File: src/rtl/puf_majority_sampler.sv
// rtl/puf_majority_sampler.sv - N-read majority-vote sequencer for a memristive PUF core
module puf_majority_sampler #(
  parameter int N_CHAL        = 8,
  parameter int N_RESP        = 8,
  parameter int NUM_READS     = 5,
  parameter int RESET_CYCLES  = 2,
  parameter int SETTLE_CYCLES = 20,
  localparam int CNT_W        = $clog2(NUM_READS + 1),
  localparam int UC_W         = $clog2(N_RESP + 1)
) (
  input  logic              clk,
  input  logic              rst_n,
  input  logic              chal_valid,
  output logic              chal_ready,
  input  logic [N_CHAL-1:0] chal,
  output logic              core_rst_n,
  output logic              core_vin_valid,
  output logic [N_CHAL-1:0] core_C,
  input  logic [N_RESP-1:0] core_R,
  output logic              resp_valid,
  input  logic              resp_ready,
  output logic [N_RESP-1:0] resp,
  output logic [N_RESP-1:0] unstable_mask,
  output logic [UC_W-1:0]   unstable_cnt,
  output logic              busy
);

  localparam logic [2:0] IDLE   = 3'd0;
  localparam logic [2:0] CRST   = 3'd1;
  localparam logic [2:0] SETTLE = 3'd2;
  localparam logic [2:0] SAMPLE = 3'd3;
  localparam logic [2:0] EVAL   = 3'd4;
  localparam logic [2:0] DONE   = 3'd5;

  localparam int TMR_MAX = (RESET_CYCLES > SETTLE_CYCLES) ? RESET_CYCLES : SETTLE_CYCLES;
  localparam int TMR_W   = $clog2(TMR_MAX + 1);

  logic [2:0]       state;
  logic [TMR_W-1:0] tmr;
  logic [CNT_W-1:0] read_idx;
  logic [CNT_W-1:0] ones [N_RESP];

  logic [N_RESP-1:0] vote;
  logic [N_RESP-1:0] mask_next;
  logic [UC_W-1:0]   cnt_next;

  assign chal_ready     = (state == IDLE);
  assign busy           = !chal_ready;
  // The core only sees reset released while it is settling or being sampled.
  assign core_rst_n     = (state == SETTLE) || (state == SAMPLE);
  assign core_vin_valid = (state == SETTLE);

  always_comb begin
    vote      = '0;
    mask_next = '0;
    cnt_next  = '0;
    for (int i = 0; i < N_RESP; i++) begin
      vote[i]      = (2 * int'(ones[i])) > NUM_READS;
      mask_next[i] = (ones[i] != '0) && (int'(ones[i]) != NUM_READS);
      cnt_next     = cnt_next + UC_W'(mask_next[i]);
    end
  end

  always_ff @(posedge clk or negedge rst_n) begin
    if (!rst_n) begin
      state         <= IDLE;
      tmr           <= '0;
      read_idx      <= '0;
      core_C        <= '0;
      resp_valid    <= 1'b0;
      resp          <= '0;
      unstable_mask <= '0;
      unstable_cnt  <= '0;
      for (int i = 0; i < N_RESP; i++) ones[i] <= '0;
    end else begin
      case (state)
        IDLE: begin
          if (chal_valid) begin
            core_C   <= chal;
            read_idx <= '0;
            tmr      <= '0;
            for (int i = 0; i < N_RESP; i++) ones[i] <= '0;
            state    <= CRST;
          end
        end
        CRST: begin
          if (tmr == TMR_W'(RESET_CYCLES - 1)) begin
            tmr   <= '0;
            state <= SETTLE;
          end else begin
            tmr <= tmr + 1'b1;
          end
        end
        SETTLE: begin
          if (tmr == TMR_W'(SETTLE_CYCLES - 1)) begin
            tmr   <= '0;
            state <= SAMPLE;
          end else begin
            tmr <= tmr + 1'b1;
          end
        end
        SAMPLE: begin
          for (int i = 0; i < N_RESP; i++) ones[i] <= ones[i] + CNT_W'(core_R[i]);
          read_idx <= read_idx + 1'b1;
          state    <= (int'(read_idx) + 1 < NUM_READS) ? CRST : EVAL;
        end
        EVAL: begin
          resp          <= vote;
          unstable_mask <= mask_next;
          unstable_cnt  <= cnt_next;
          resp_valid    <= 1'b1;
          state         <= DONE;
        end
        DONE: begin
          if (resp_ready) begin
            resp_valid <= 1'b0;
            state      <= IDLE;
          end
        end
        default: state <= IDLE;
      endcase
    end
  end

endmodule

File: config.mk
export PLATFORM = ihp-sg13g2
export DESIGN_NAME = puf_majority_sampler
export DESIGN_NICKNAME = d
export VERILOG_FILES = /design/src/rtl/puf_majority_sampler.sv
export SDC_FILE = /design/constraint.sdc
export NUM_CORES = 1
export LEC_CHECK = 0
export ABC_AREA = 1
export BUFFER_PORTS_ARGS = -buffer_cell sg13g2_buf_2
export CAP_MARGIN = 20
export CORE_MARGIN = 20
export CORE_UTILIZATION = 51
export CTS_CLUSTER_SIZE = 8
export DETAILED_ROUTE_END_ITERATION = 7
export PLACE_DENSITY_LB_ADDON = 0.15
export SETUP_SLACK_MARGIN = 0.15
export SYNTH_ARGS = -nofsm -noshare
export SYNTH_HDL_FRONTEND = slang
export SYNTH_SLANG_ARGS = --single-unit
File: constraint.sdc
create_clock -name clk -period 1.3 [get_ports clk]
set_clock_uncertainty 0.05 [all_clocks]
set_input_delay 0.13 -clock clk [delete_from_list [all_inputs] [get_ports clk]]
set_output_delay 0.13 -clock clk [all_outputs]
set_load 0.005 [all_outputs]
==> summary.txt, run 1 <==
Run status
  – Outcome: finished with violations
  – Failing checks: fanout limit, setup timing

Timing
  – Max-fanout violation count: 1
  – Final min period: 1.56 ns
  – Final setup violation count: 4
  – Fin worst setup slack: -0.261 ns
  – Fin. Hold Viols: 0
  – Fin crit share: 120%
  – Max-slew headroom: about nine tenths
  – Worst-Margin Slew: ~0.24 ns
  – Unrepaired setup endpoints after global routing: true
  – Fin. max-slew vios: 0
  – Fmax: about 640 MHz

Layout
  – Commonest non-fill, non-tap cells in the layout: buf_1 (81), buf_2 (60), a21oi_1 (55), dfrbpq_1 (55), nor2_1 (49)
  – Layout cell share with drive strength beyond 1: 26.2%
  – Final-stage net count: around 550
  – Area grow syn2layout: 33.7%
  – Antenna diodes: 0
  – Fin util: between 70% and 80%
  – Fill cells: ~510
  – Post-route cell area: 7670 um2
  – Leading cell type in the layout, fill and taps excluded: buf_1

Setup path
  – CP Data Required Time: ~1.5 ns
  – Critical path cell sequence: inv_2 -> nor2_1 -> nor3_2 -> nand2_2 -> nand3_1 -> nand3_1 -> nand2_2 -> nand2_2 -> nand3_1 -> nand2_1 -> nand2_1 -> nand3_1 -> inv_2 -> nand2_2 -> nand2b_2 -> nand2_2 -> nand2_1
  – CP startpoint kind: register
  – Critical path type: reg -> reg
  – R2R depth: 17
  – CP Max Fanout: 4
  – CP max stage cell: dfrbpq_2
  – CP dominant cell by count: nand2_2
  – Crit end category: register
  – CP max stage delay: roughly 0.2 ns
  – Crit path DAT: approximately 1.7 ns

Floorplan
  – Chip width: roughly 150 um
  – Initial core utilization: 53.2%
  – Die area: 21,300 um2
  – Core Region: ~11,000 um2
  – Rows: 27
  – Die height: 146 um
  – Tapcells: 0
  – IO Count: 53

Synth
  – Cell taking the most area after synthesis: dfrbpq_1
  – Synthesized cell area: 5740 um2
  – Synth unique cells: 26
  – Post-Syn Instances: 370
  – Yosys reg bits: 64
  – Synthesized Nets: 390
  – Top cell type's share of synthesized area: 54.6%
  – Top FF cell, synth: dfrbpq_1
  – Synth top area cells: dfrbpq_1 (55%), a21oi_1 (8.9%), nor2_1 (7.1%), o21ai_1 (4.9%), inv_1 (3.9%)
  – Syn Area/Cell: 15.5 um2
  – Synth warnings: 1
  – Seq/Total Area, Yosys: 54.6%

CTS
  – Num Clock Sinks: 64
  – Cts bufs inserted: 17
  – CTS tree: done
  – Worst skew pair latency: 0.33 ns
  – Clk slew on worst S/H paths: 0.03 ns
  – H-tree depth: 4
  – Clk root buf: buf_4
  – CTS max path bufs: 2

Power and ir drop
  – Part of the power in the clock network: 17.6%
  – Leakage power total: 0.250 uW
  – Comb pwr share: 37.5%
  – Sw Pwr: 2800 uW
  – Sw frac: 30.0%
  – P_int: 6530 uW
  – Worst VDD drop: 24,300 uV
  – Power per cell area: 1220 nW/um2
  – Register share of total power: 44.9%

Global route
  – Largest net degree at the start of global routing: 17
  – Via count of the first global-routing pass: 3,009
  – Overall Global Routing Usage: 7.14%
  – Number of antenna violations at the first check in global routing: 0
  – GRT overflow: 0
  – First-pass GRT wire length: 17.5 mm

Detailed routing
  – Routed WL: 11.2 mm
  – Antenna-violating nets left: 0
  – Metal4 WL post-DR: roughly 330 um
  – Initial DRC Count: 128
  – WL/cell: just over 20 um
  – Via/cell ratio: 5.53
  – Via count: 2,991
  – First-pass DRT Iterations: 4
  – DRC Markers: 0
  – DRT Metal2 WL: 6.26 mm
  – Wire length on Metal3: 4.55 mm

Worst hold path
  – Hold Crit Class: in -> reg
  – WHS Path Cells: 4

Placement
  – Placer Congestion: 0.495
  – DPL Wire Length: 8.23 mm
  – Port-buffer cells: 52
  – Area after DPL: 6700 um2

Run
  – Max_cap viols: 0
synthesized netlist by cell type, types with 2 or more instances:
cell type  instances
nor2b_1            3
inv_4              2
inv_1             41
buf_1              6
a21oi_1           56
nand3_1           22
nor4_1             2
nand3b_1           3
xnor2_1            2
o21ai_1           31
inv_2              4
nor3_1             3
dfrbpq_1          64
mux2_1             8
nand2b_1          19
nand2_1           30
nor2_1            56
nand2_2           10
registers in the layout, indices dropped and copies added (netlist names):
| signal | count |
|---|---|
| unstable_cnt | 4 |
| core_C | 8 |
| resp | 8 |
| read_idx | 3 |
| tmr | 5 |
| ones | 24 |
| unstable_mask | 8 |
| state | 3 |
| resp_valid | 1 |
logic make-up after synthesis:
| group | count (synthesis) | synth area share (%) |
|---|---|---|
| flops | 64 | 54.6 |
| simple gates | 153 | 22.4 |
| xor+xnor | 2 | 0.506 |
| mux | 8 | 2.53 |
| buf+inv | 54 | 5.79 |
| compound gates | 89 | 14.2 |
cell type report:
class	instances	area (um2)	area share [%]
Timing Repair Buffer	146	1370	17.8
Sequential cell	64	3150	41.1
Clock buffer	32	501	6.52
Multi-Input combinational cell	252	2370	30.8
Inverter	47	290	3.78
timing repair:
item	4_1_cts	5_1_grt
setup buffers	3	10
endpoints found under the hold margin	14	0
pin swaps	9	19
setup endpoints to repair	37	45
gates resized for setup	14	25
hold buffers	14	0
per-stage QoR:
stage / cells / power (uW) / setup WS [ns] / hold WS [ns] / TNS (ns)
after CTS: 531 / 9160 / -0.223 / 0.00279 / -0.845
after global placement: 482 / 7250 / -0.154 / 0.232 / -0.564
final: 541 / 9330 / -0.261 / 0.00662 / -0.968
after floorplan: 370 / 6110 / -0.120 / 0.177 / -0.317
after global routing: 541 / 9910 / -0.396 / 0.00177 / -1.50
after detailed placement: 482 / 7360 / -0.230 / 0.238 / -0.847
power by group through the flow:
stage | Combinational [uW] | Clock, uW | Sequential (uW)
5_1_grt | 3910 | 1750 | 4250
2_1_floorplan | 1960 | 0 | 4150
3_3_place_gp | 3080 | 0 | 4170
4_1_cts | 3320 | 1660 | 4170
6_report | 3500 | 1650 | 4190
3_5_place_dp | 3170 | 0 | 4190
metal layers:
layer | vias to the layer above | global-route usage (%) | part of all wire (%)
Metal1 | 1592 | - | -
Metal2 | 1332 | 18.4 | 56
Metal3 | 64 | 10.9 | 41
Metal4 | 3 | 0.0862 | 3.0
Metal5 | - | 0 | 0.21
final timing paths:
kind | from | endpoint | slack [ns]
worst max-delay path | ones[20]$_DFFE_PN0P_ | unstable_cnt[2]$_DFFE_PN0P_ | -0.26
worst min-delay path | core_R[5] | ones[6]$_DFFE_PN0P_ | 0.007
worst max register to register | ones[20]$_DFFE_PN0P_ | unstable_cnt[2]$_DFFE_PN0P_ | -0.26
worst min register to register | unstable_cnt[3]$_DFFE_PN0P_ | unstable_cnt[3]$_DFFE_PN0P_ | 0.24
max in group asynchronous | rst_n | ones[19]$_DFFE_PN0P_ | 0.82
min in group asynchronous | rst_n | state[1]$_DFFE_PN0P_ | 0.04
critical path: cells and delay by family (launching register included):
family	cells	cell delay (ns)
flip-flops	1	0.20
buffers and inverters	2	0.10
AND/OR/NAND/NOR	15	1.10
No activity file was read; power rests on OpenSTA's default activity.
==> run 2: changes to the inputs <==
--- a/config.mk
+++ b/config.mk
@@ -9,7 +9,8 @@
 export BUFFER_PORTS_ARGS = -buffer_cell sg13g2_buf_2
 export CAP_MARGIN = 20
 export CORE_MARGIN = 20
-export CORE_UTILIZATION = 51
+export CORE_UTILIZATION = 52
+export CTS_BUF_LIST = sg13g2_buf_8
 export CTS_CLUSTER_SIZE = 8
 export DETAILED_ROUTE_END_ITERATION = 7
 export PLACE_DENSITY_LB_ADDON = 0.15
==> run 2 against run 1 <==
Compared with the run above: sequential share of layout area up 1.2 points; via count decreased by 3.7%; the run still ends with fanout limit, setup timing unresolved; first-iteration DRC count grew 26%; worst hold slack improved by 0.042 ns; global-route usage barely moved; total power fell by 0.93%; maximum frequency is 1.5% lower; critical path depth shrank 1; register-to-register slack worse by 0.02 ns; sequential power about the same; clock power shrank 5%.
==> summary.txt, run 2 (synthesis results as in run 1) <==
Detailed routing
  – WL/cell: 20.5 um (was 20.6 um)
  – Initial DRC Count: 161 (was 128)
  – Via count: 2,880 (was 2,991)
  – DRC Markers: 0 (unchanged)
  – Via/cell ratio: 5.45 (was 5.53)
  – First-pass DRT Iterations: 4 (unchanged)
  – Antenna-violating nets left: 0 (unchanged)
  – Routed WL: 10.8 mm (was 11.2 mm)

Global route
  – Largest net degree at the start of global routing: 17 (unchanged)
  – Overall Global Routing Usage: 7.17% (was 7.14%)
  – GRT overflow: 0 (unchanged)
  – First-pass GRT wire length: 17.2 mm (was 17.5 mm)
  – Number of antenna violations at the first check in global routing: 0 (unchanged)
  – Via count of the first global-routing pass: 2,921 (was 3,009)

Power and ir drop
  – Worst VDD drop: 12,600 uV (was 24,300 uV)
  – Leakage power total: 0.248 uW (was 0.250 uW)
  – Power per cell area: 1240 nW/um2 (was 1220 nW/um2)
  – Overall power: 9250 uW (was 9330 uW)

Timing
  – Max-slew headroom: 90.7% (was 90.3%)
  – Unrepaired setup endpoints after global routing: true (unchanged)
  – Fin crit share: 122% (was 120%)
  – Fmax: 631 MHz (was 640 MHz)
  – Fin worst setup slack: -0.285 ns (was -0.261 ns)
  – Fin. max-slew vios: 0 (unchanged)
  – Fin. Hold Viols: 0 (unchanged)
  – Max-fanout violation count: 1 (unchanged)
  – Final min period: 1.59 ns (was 1.56 ns)
  – Final setup violation count: 4 (unchanged)
  – Worst-Margin Slew: 0.234 ns (was 0.242 ns)

Layout
  – Reg with most FFs: ones (unchanged)
  – Non-filler cells, final: 528 (was 541)
  – Fill cells: 530 (was 513)
  – Max FFs per register: 24 (unchanged)
  – Area grow syn2layout: 29.7% (was 33.7%)
  – Leading cell type in the layout, fill and taps excluded: buf_1 (unchanged)
  – Post-route cell area: 7440 um2 (was 7670 um2)
  – Fin util: 69.7% (was 71.2%)
  – Final-stage net count: 535 (was 548)
  – Reg area: 3150 um2 (about the same)
  – Multi-input gate area in the final layout: 2370 um2 (about the same)
  – Layout cell share with drive strength beyond 1: 26.9% (was 26.2%)
  – Antenna diodes: 0 (unchanged)
  – Commonest non-fill, non-tap cells in the layout: buf_1 (66), buf_2 (60), dfrbpq_1 (56) (was buf_1 (81), buf_2 (60), a21oi_1 (55), dfrbpq_1 (55), nor2_1 (49))

CTS
  – CTS tree: done (unchanged)
  – CTS max path bufs: 2 (unchanged)
  – Clk slew on worst S/H paths: 0.03 ns (about the same)
  – Num Clock Sinks: 64 (unchanged)
  – Clk root buf: buf_8 (was buf_4)
  – H-tree depth: 4 (unchanged)
  – Worst skew pair latency: 0.23 ns (was 0.33 ns)
  – Cts bufs inserted: 17 (unchanged)
  – CTS Hold Bufs: 0 (was 14)

Floorplan
  – Initial core utilization: 53.7% (was 53.2%)
  – Die height: 145 um (was 146 um)
  – Rows: 27 (unchanged)
  – Core Region: 10,700 um2 (was 10,800 um2)
  – Chip width: 145 um (was 146 um)
  – Die area: 21,000 um2 (was 21,300 um2)
  – IO Count: 53 (unchanged)
  – Tapcells: 0 (unchanged)

Setup path
  – CP Data Required Time: 1.36 ns (was 1.46 ns)
  – Critical path type: reg -> reg (unchanged)
  – Crit path DAT: 1.65 ns (was 1.72 ns)
  – CP Max Fanout: 4 (unchanged)
  – Crit end category: register (unchanged)
  – CP startpoint kind: register (unchanged)

Placement
  – DPL Wire Length: 8.18 mm (was 8.23 mm)
  – Setup WS pre-CTS: -0.255 ns (was -0.230 ns)
  – Area after DPL: 6730 um2 (was 6700 um2)
  – Placer Congestion: 0.515 (was 0.495)
  – Port-buffer cells: 52 (unchanged)
  – Dpl cells: 485 (was 482)

Worst hold path
  – Hold Crit Class: in -> reg (unchanged)

Run
  – Max_cap viols: 0 (unchanged)

Run status
  – Outcome: finished with violations (unchanged)
  – Failing checks: fanout limit, setup timing (unchanged)
[run 2: worst paths after layout]
kind / endpoint / depth (start not counted) / from / slack [ns]
max: unstable_cnt[2]$_DFFE_PN0P_ / 16 / ones[20]$_DFFE_PN0P_ / -0.29
min in group asynchronous: ones[8]$_DFFE_PN0P_ / 2 / rst_n / 0.18
max reg2reg: unstable_cnt[2]$_DFFE_PN0P_ / 16 / ones[20]$_DFFE_PN0P_ / -0.29
max in group asynchronous: ones[20]$_DFFE_PN0P_ / 3 / rst_n / 0.70
min: core_C[2]$_DFFE_PN0P_ / 2 / chal[2] / 0.05
min reg2reg: unstable_cnt[3]$_DFFE_PN0P_ / 2 / unstable_cnt[3]$_DFFE_PN0P_ / 0.24
[run 2: final cells by class]
class                   count  share of cell area (%)
clock buffers              17                    5.39
repair buffers            133                    15.5
multi-input cells         252                    31.8
flip-flops and latches     64                    42.3
clock inverters            15                    1.10
inverters                  47                    3.90
[run 2: per-layer routing]
metal / routed length [um] / GRT usage, % / up-vias
Metal1: - / - / 1568
Metal2: 6210 / 18.9 / 1268
Metal3: 4450 / 10.8 / 42
Metal4: 139 / 0 / 2
Metal5: 5 / 0 / -
[run 2: worst max-delay path, stage by stage (launching register included)]
cell and delay [ns]:
dfrbpq_2 0.21, xnor2_1 0.10, nand2_1 0.08, nand2_2 0.06, nand2_2 0.06, nand2_1 0.04, nand3_1 0.14, buf_1 0.10
nand3_1 0.04, nand3_1 0.10, nand3_1 0.07, nand3_1 0.14, inv_1 0.09, nand2_2 0.08, nand2b_2 0.04, nand2_2 0.04
nand2_1 0.03
[run 2: through the flow]
step	hold slack (ns)	setup TNS (ns)
final	0.0488	-1.02
after global routing	0.0453	-1.48
after CTS	0.0399	-0.908
after detailed placement	0.233	-0.877
after global placement	0.229	-0.557
after floorplan	0.177	-0.317
[run 2: repair_timing]
action / 4_1_cts / 5_1_grt
gates cloned: 0 / 0
pin swaps: 20 / 20
setup endpoints to repair: 27 / 45
setup buffers: 7 / 4
resized for setup: 13 / 27
[run 2: report_power, final]
part | internal, uW | switching, uW | total [uW]
combinational | 1620 | 1870 | 3490
clock | 984 | 586 | 1570
sequential | 3850 | 339 | 4180
==> run 3: changes to the inputs <==
--- a/config.mk
+++ b/config.mk
@@ -8,8 +8,10 @@
 export ABC_AREA = 1
 export BUFFER_PORTS_ARGS = -buffer_cell sg13g2_buf_2
 export CAP_MARGIN = 20
+export CELL_PAD_IN_SITES_DETAIL_PLACEMENT = 1
+export CELL_PAD_IN_SITES_GLOBAL_PLACEMENT = 1
 export CORE_MARGIN = 20
-export CORE_UTILIZATION = 52
+export CORE_UTILIZATION = 41
 export CTS_BUF_LIST = sg13g2_buf_8
 export CTS_CLUSTER_SIZE = 8
 export DETAILED_ROUTE_END_ITERATION = 7
==> run 3 against run 2 <==
Compared with the run above: the run still ends with fanout limit, setup timing unresolved; critical path depth is 1 higher; register-to-register slack worse by 0.03 ns; combinational power is 3% higher; final cell count is 0.76% higher; design area is 1.2% higher; clock power hardly changed; wire length is 15% higher; flip-flop and latch count stayed put; sequential share of layout area is 0.52 points lower; maximum frequency is 1.7% lower; count of clock-buffer cells in the layout stayed put; die area is 19% higher; highest routed layer is now Metal4.
==> summary.txt, run 3 (synthesis results as in run 1) <==
Run status
  – Outcome: finished with violations (unchanged)
  – Failing checks: fanout limit, setup timing (unchanged)

Global route
  – Number of antenna violations at the first check in global routing: 0 (unchanged)
  – Overall Global Routing Usage: 7.02% (was 7.17%)
  – First-pass GRT wire length: 19.4 mm (was 17.2 mm)
  – Largest net degree at the start of global routing: 17 (unchanged)
  – Via count of the first global-routing pass: 3,119 (was 2,921)
  – GRT overflow: 0 (unchanged)

Setup path
  – CP startpoint kind: register (unchanged)
  – CP dominant cell by count: nand2_2 (was nand3_1)
  – Crit path DAT: 1.68 ns (was 1.65 ns)
  – Critical path cell sequence: xnor2_1 -> nand2_1 -> nand2_2 -> nand2_2 -> nand2_1 -> nand3_1 -> nand2_2 -> nand2_2 -> buf_1 -> nand2_1 -> nand2_2 -> a21oi_2 -> xnor2_1 -> nand2_2 -> nand2b_2 -> nand2_2 -> nand2_1 (was xnor2_1 -> nand2_1 -> nand2_2 -> nand2_2 -> nand2_1 -> nand3_1 -> buf_1 -> nand3_1 -> nand3_1 -> nand3_1 -> nand3_1 -> inv_1 -> nand2_2 -> nand2b_2 -> nand2_2 -> nand2_1)
  – Crit end category: register (unchanged)
  – Critical path type: reg -> reg (unchanged)
  – CP Max Fanout: 4 (unchanged)
  – CP Data Required Time: 1.37 ns (was 1.36 ns)
  – CP max stage delay: 0.21 ns (about the same)
  – Crit path max-delay family: simple AND/OR/NAND/NOR gates (unchanged)
  – CP max stage cell: dfrbpq_2 (unchanged)
  – WP buf/inv: 1 (was 2)

Layout
  – Leading cell type in the layout, fill and taps excluded: buf_1 (unchanged)
  – Antenna diodes: 0 (unchanged)
  – Final-stage net count: 539 (was 535)
  – Commonest non-fill, non-tap cells in the layout: buf_1 (71), buf_2 (58), dfrbpq_1 (56) (was buf_1 (66), buf_2 (60), dfrbpq_1 (56))
  – Layout cell share with drive strength beyond 1: 28.0% (was 26.9%)
  – Max FFs per register: 24 (unchanged)
  – Multi-input gate area in the final layout: 2400 um2 (was 2370 um2)
  – Post-route cell area: 7540 um2 (was 7440 um2)
  – Reg with most FFs: ones (unchanged)
  – Area grow syn2layout: 31.3% (was 29.7%)
  – Fill cells: 934 (was 530)
  – Non-filler cells, final: 532 (was 528)
  – Reg area: 3150 um2 (unchanged)

Timing
  – Max-fanout violation count: 1 (unchanged)
  – Fmax: 620 MHz (was 631 MHz)
  – Fin. max-slew vios: 0 (unchanged)
  – Worst-Margin Slew: 0.231 ns (was 0.234 ns)
  – Fin. Hold Viols: 0 (unchanged)
  – Fin crit share: 124% (was 122%)
  – Unrepaired setup endpoints after global routing: true (unchanged)
  – Max-slew headroom: 90.8% (was 90.7%)
  – Fin worst setup slack: -0.314 ns (was -0.285 ns)
  – Final min period: 1.61 ns (was 1.59 ns)
  – Final setup violation count: 4 (unchanged)

CTS
  – CTS max path bufs: 2 (unchanged)
  – CTS tree: done (unchanged)
  – Cts bufs inserted: 17 (unchanged)
  – H-tree depth: 4 (unchanged)
  – Num Clock Sinks: 64 (unchanged)
  – Worst skew pair latency: 0.23 ns (about the same)
  – Clk slew on worst S/H paths: 0.03 ns (about the same)
  – Clk root buf: buf_8 (unchanged)

Detailed routing
  – WL/cell: 23.3 um (was 20.5 um)
  – Routed WL: 12.4 mm (was 10.8 mm)
  – DRC Markers: 0 (unchanged)
  – Via/cell ratio: 5.52 (was 5.45)
  – First-pass DRT Iterations: 4 (unchanged)
  – Initial DRC Count: 100 (was 161)
  – Via count: 2,939 (was 2,880)
  – Antenna-violating nets left: 0 (unchanged)

Placement
  – Port-buffer cells: 52 (unchanged)
  – Placer Congestion: 0.489 (was 0.515)
  – DPL Wire Length: 9.46 mm (was 8.18 mm)
  – Dpl cells: 487 (was 485)
  – Area after DPL: 6780 um2 (was 6730 um2)
  – Setup WS pre-CTS: -0.283 ns (was -0.255 ns)

Power and ir drop
  – Power per cell area: 1240 nW/um2 (about the same)
  – Leakage power total: 0.355 uW (was 0.248 uW)
  – Worst VDD drop: 14,700 uV (was 12,600 uV)

Worst hold path
  – Hold Crit Class: in -> reg (unchanged)

Floorplan
  – Die area: 25,100 um2 (was 21,000 um2)
  – Chip width: 158 um (was 145 um)
  – Die height: 158 um (was 145 um)
  – IO Count: 53 (unchanged)
  – Tapcells: 0 (unchanged)
  – Initial core utilization: 42.9% (was 53.7%)
  – Rows: 30 (was 27)
  – Core Region: 13,400 um2 (was 10,700 um2)

Run
  – Max_cap viols: 0 (unchanged)
-- run 3: layout make-up --
cell class | instances | area share [%]
timing repair buffer | 137 | 16.1
clock inverter | 15 | 1.08
sequential | 64 | 41.8
clock buffer | 17 | 5.32
inverter | 47 | 3.95
multi-input combinational | 252 | 31.8
-- run 3: routing by layer --
metal / wire length (um) / global-route usage (%) / share of wire (%) / vias up
Metal1: - / - / - / 1587
Metal2: 7260 / 18.5 / 59 / 1315
Metal3: 4930 / 10.5 / 40 / 37
Metal4: 209 / 0 / 1.7 / 0
Metal5: 0 / 0 / 0 / -
-- run 3: final timing paths --
kind | end | slack [ns] | start | cells past startpoint
max in group asynchronous | core_C[4]$_DFFE_PN0P_ | 0.74 | rst_n | 3
worst min register to register | resp_valid$_DFFE_PN0P_ | 0.25 | resp_valid$_DFFE_PN0P_ | 2
worst max-delay path | unstable_cnt[2]$_DFFE_PN0P_ | -0.31 | ones[20]$_DFFE_PN0P_ | 17
worst min-delay path | core_C[6]$_DFFE_PN0P_ | 0.05 | chal[6] | 2
min in group asynchronous | ones[5]$_DFFE_PN0P_ | 0.08 | rst_n | 1
worst max register to register | unstable_cnt[2]$_DFFE_PN0P_ | -0.31 | ones[20]$_DFFE_PN0P_ | 17
-- run 3: power breakdown --
group	total (uW)	switching, uW	internal [uW]
Sequential	4190	340	3850
Combinational	3600	1970	1630
Clock	1590	602	984
Total	9370	2910	6460
-- run 3: timing repair --
action,CTS,global route
gates resized for setup,13,31
endpoints found under the hold margin,0,0
setup buffers,3,10
setup endpoints to repair,38,46
hold buffers,0,0
pin swaps,5,18
-- run 3: worst reg2reg max path, stage by stage, from the launching register on --
cell and delay, ns:
dfrbpq_2 0.21, xnor2_1 0.11, nand2_1 0.08, nand2_2 0.05, nand2_2 0.06, nand2_1 0.04, nand3_1 0.14, nand2_2 0.08
nand2_2 0.06, buf_1 0.08, nand2_1 0.06, nand2_2 0.06, a21oi_2 0.10, xnor2_1 0.14, nand2_2 0.09, nand2b_2 0.04
nand2_2 0.04, nand2_1 0.03
-- run 3: stage by stage --
step	hold slack, ns	total power (uW)	setup TNS [ns]	util, %
4_1_cts	0.0354	9220	-0.981	54.7
3_3_place_gp	0.231	7350	-0.578	50.6
2_1_floorplan	0.177	6110	-0.317	-
3_5_place_dp	0.238	7520	-0.989	50.6
5_1_grt	0.0348	10000	-1.62	56.3
6_report	0.0478	9370	-1.09	56.3
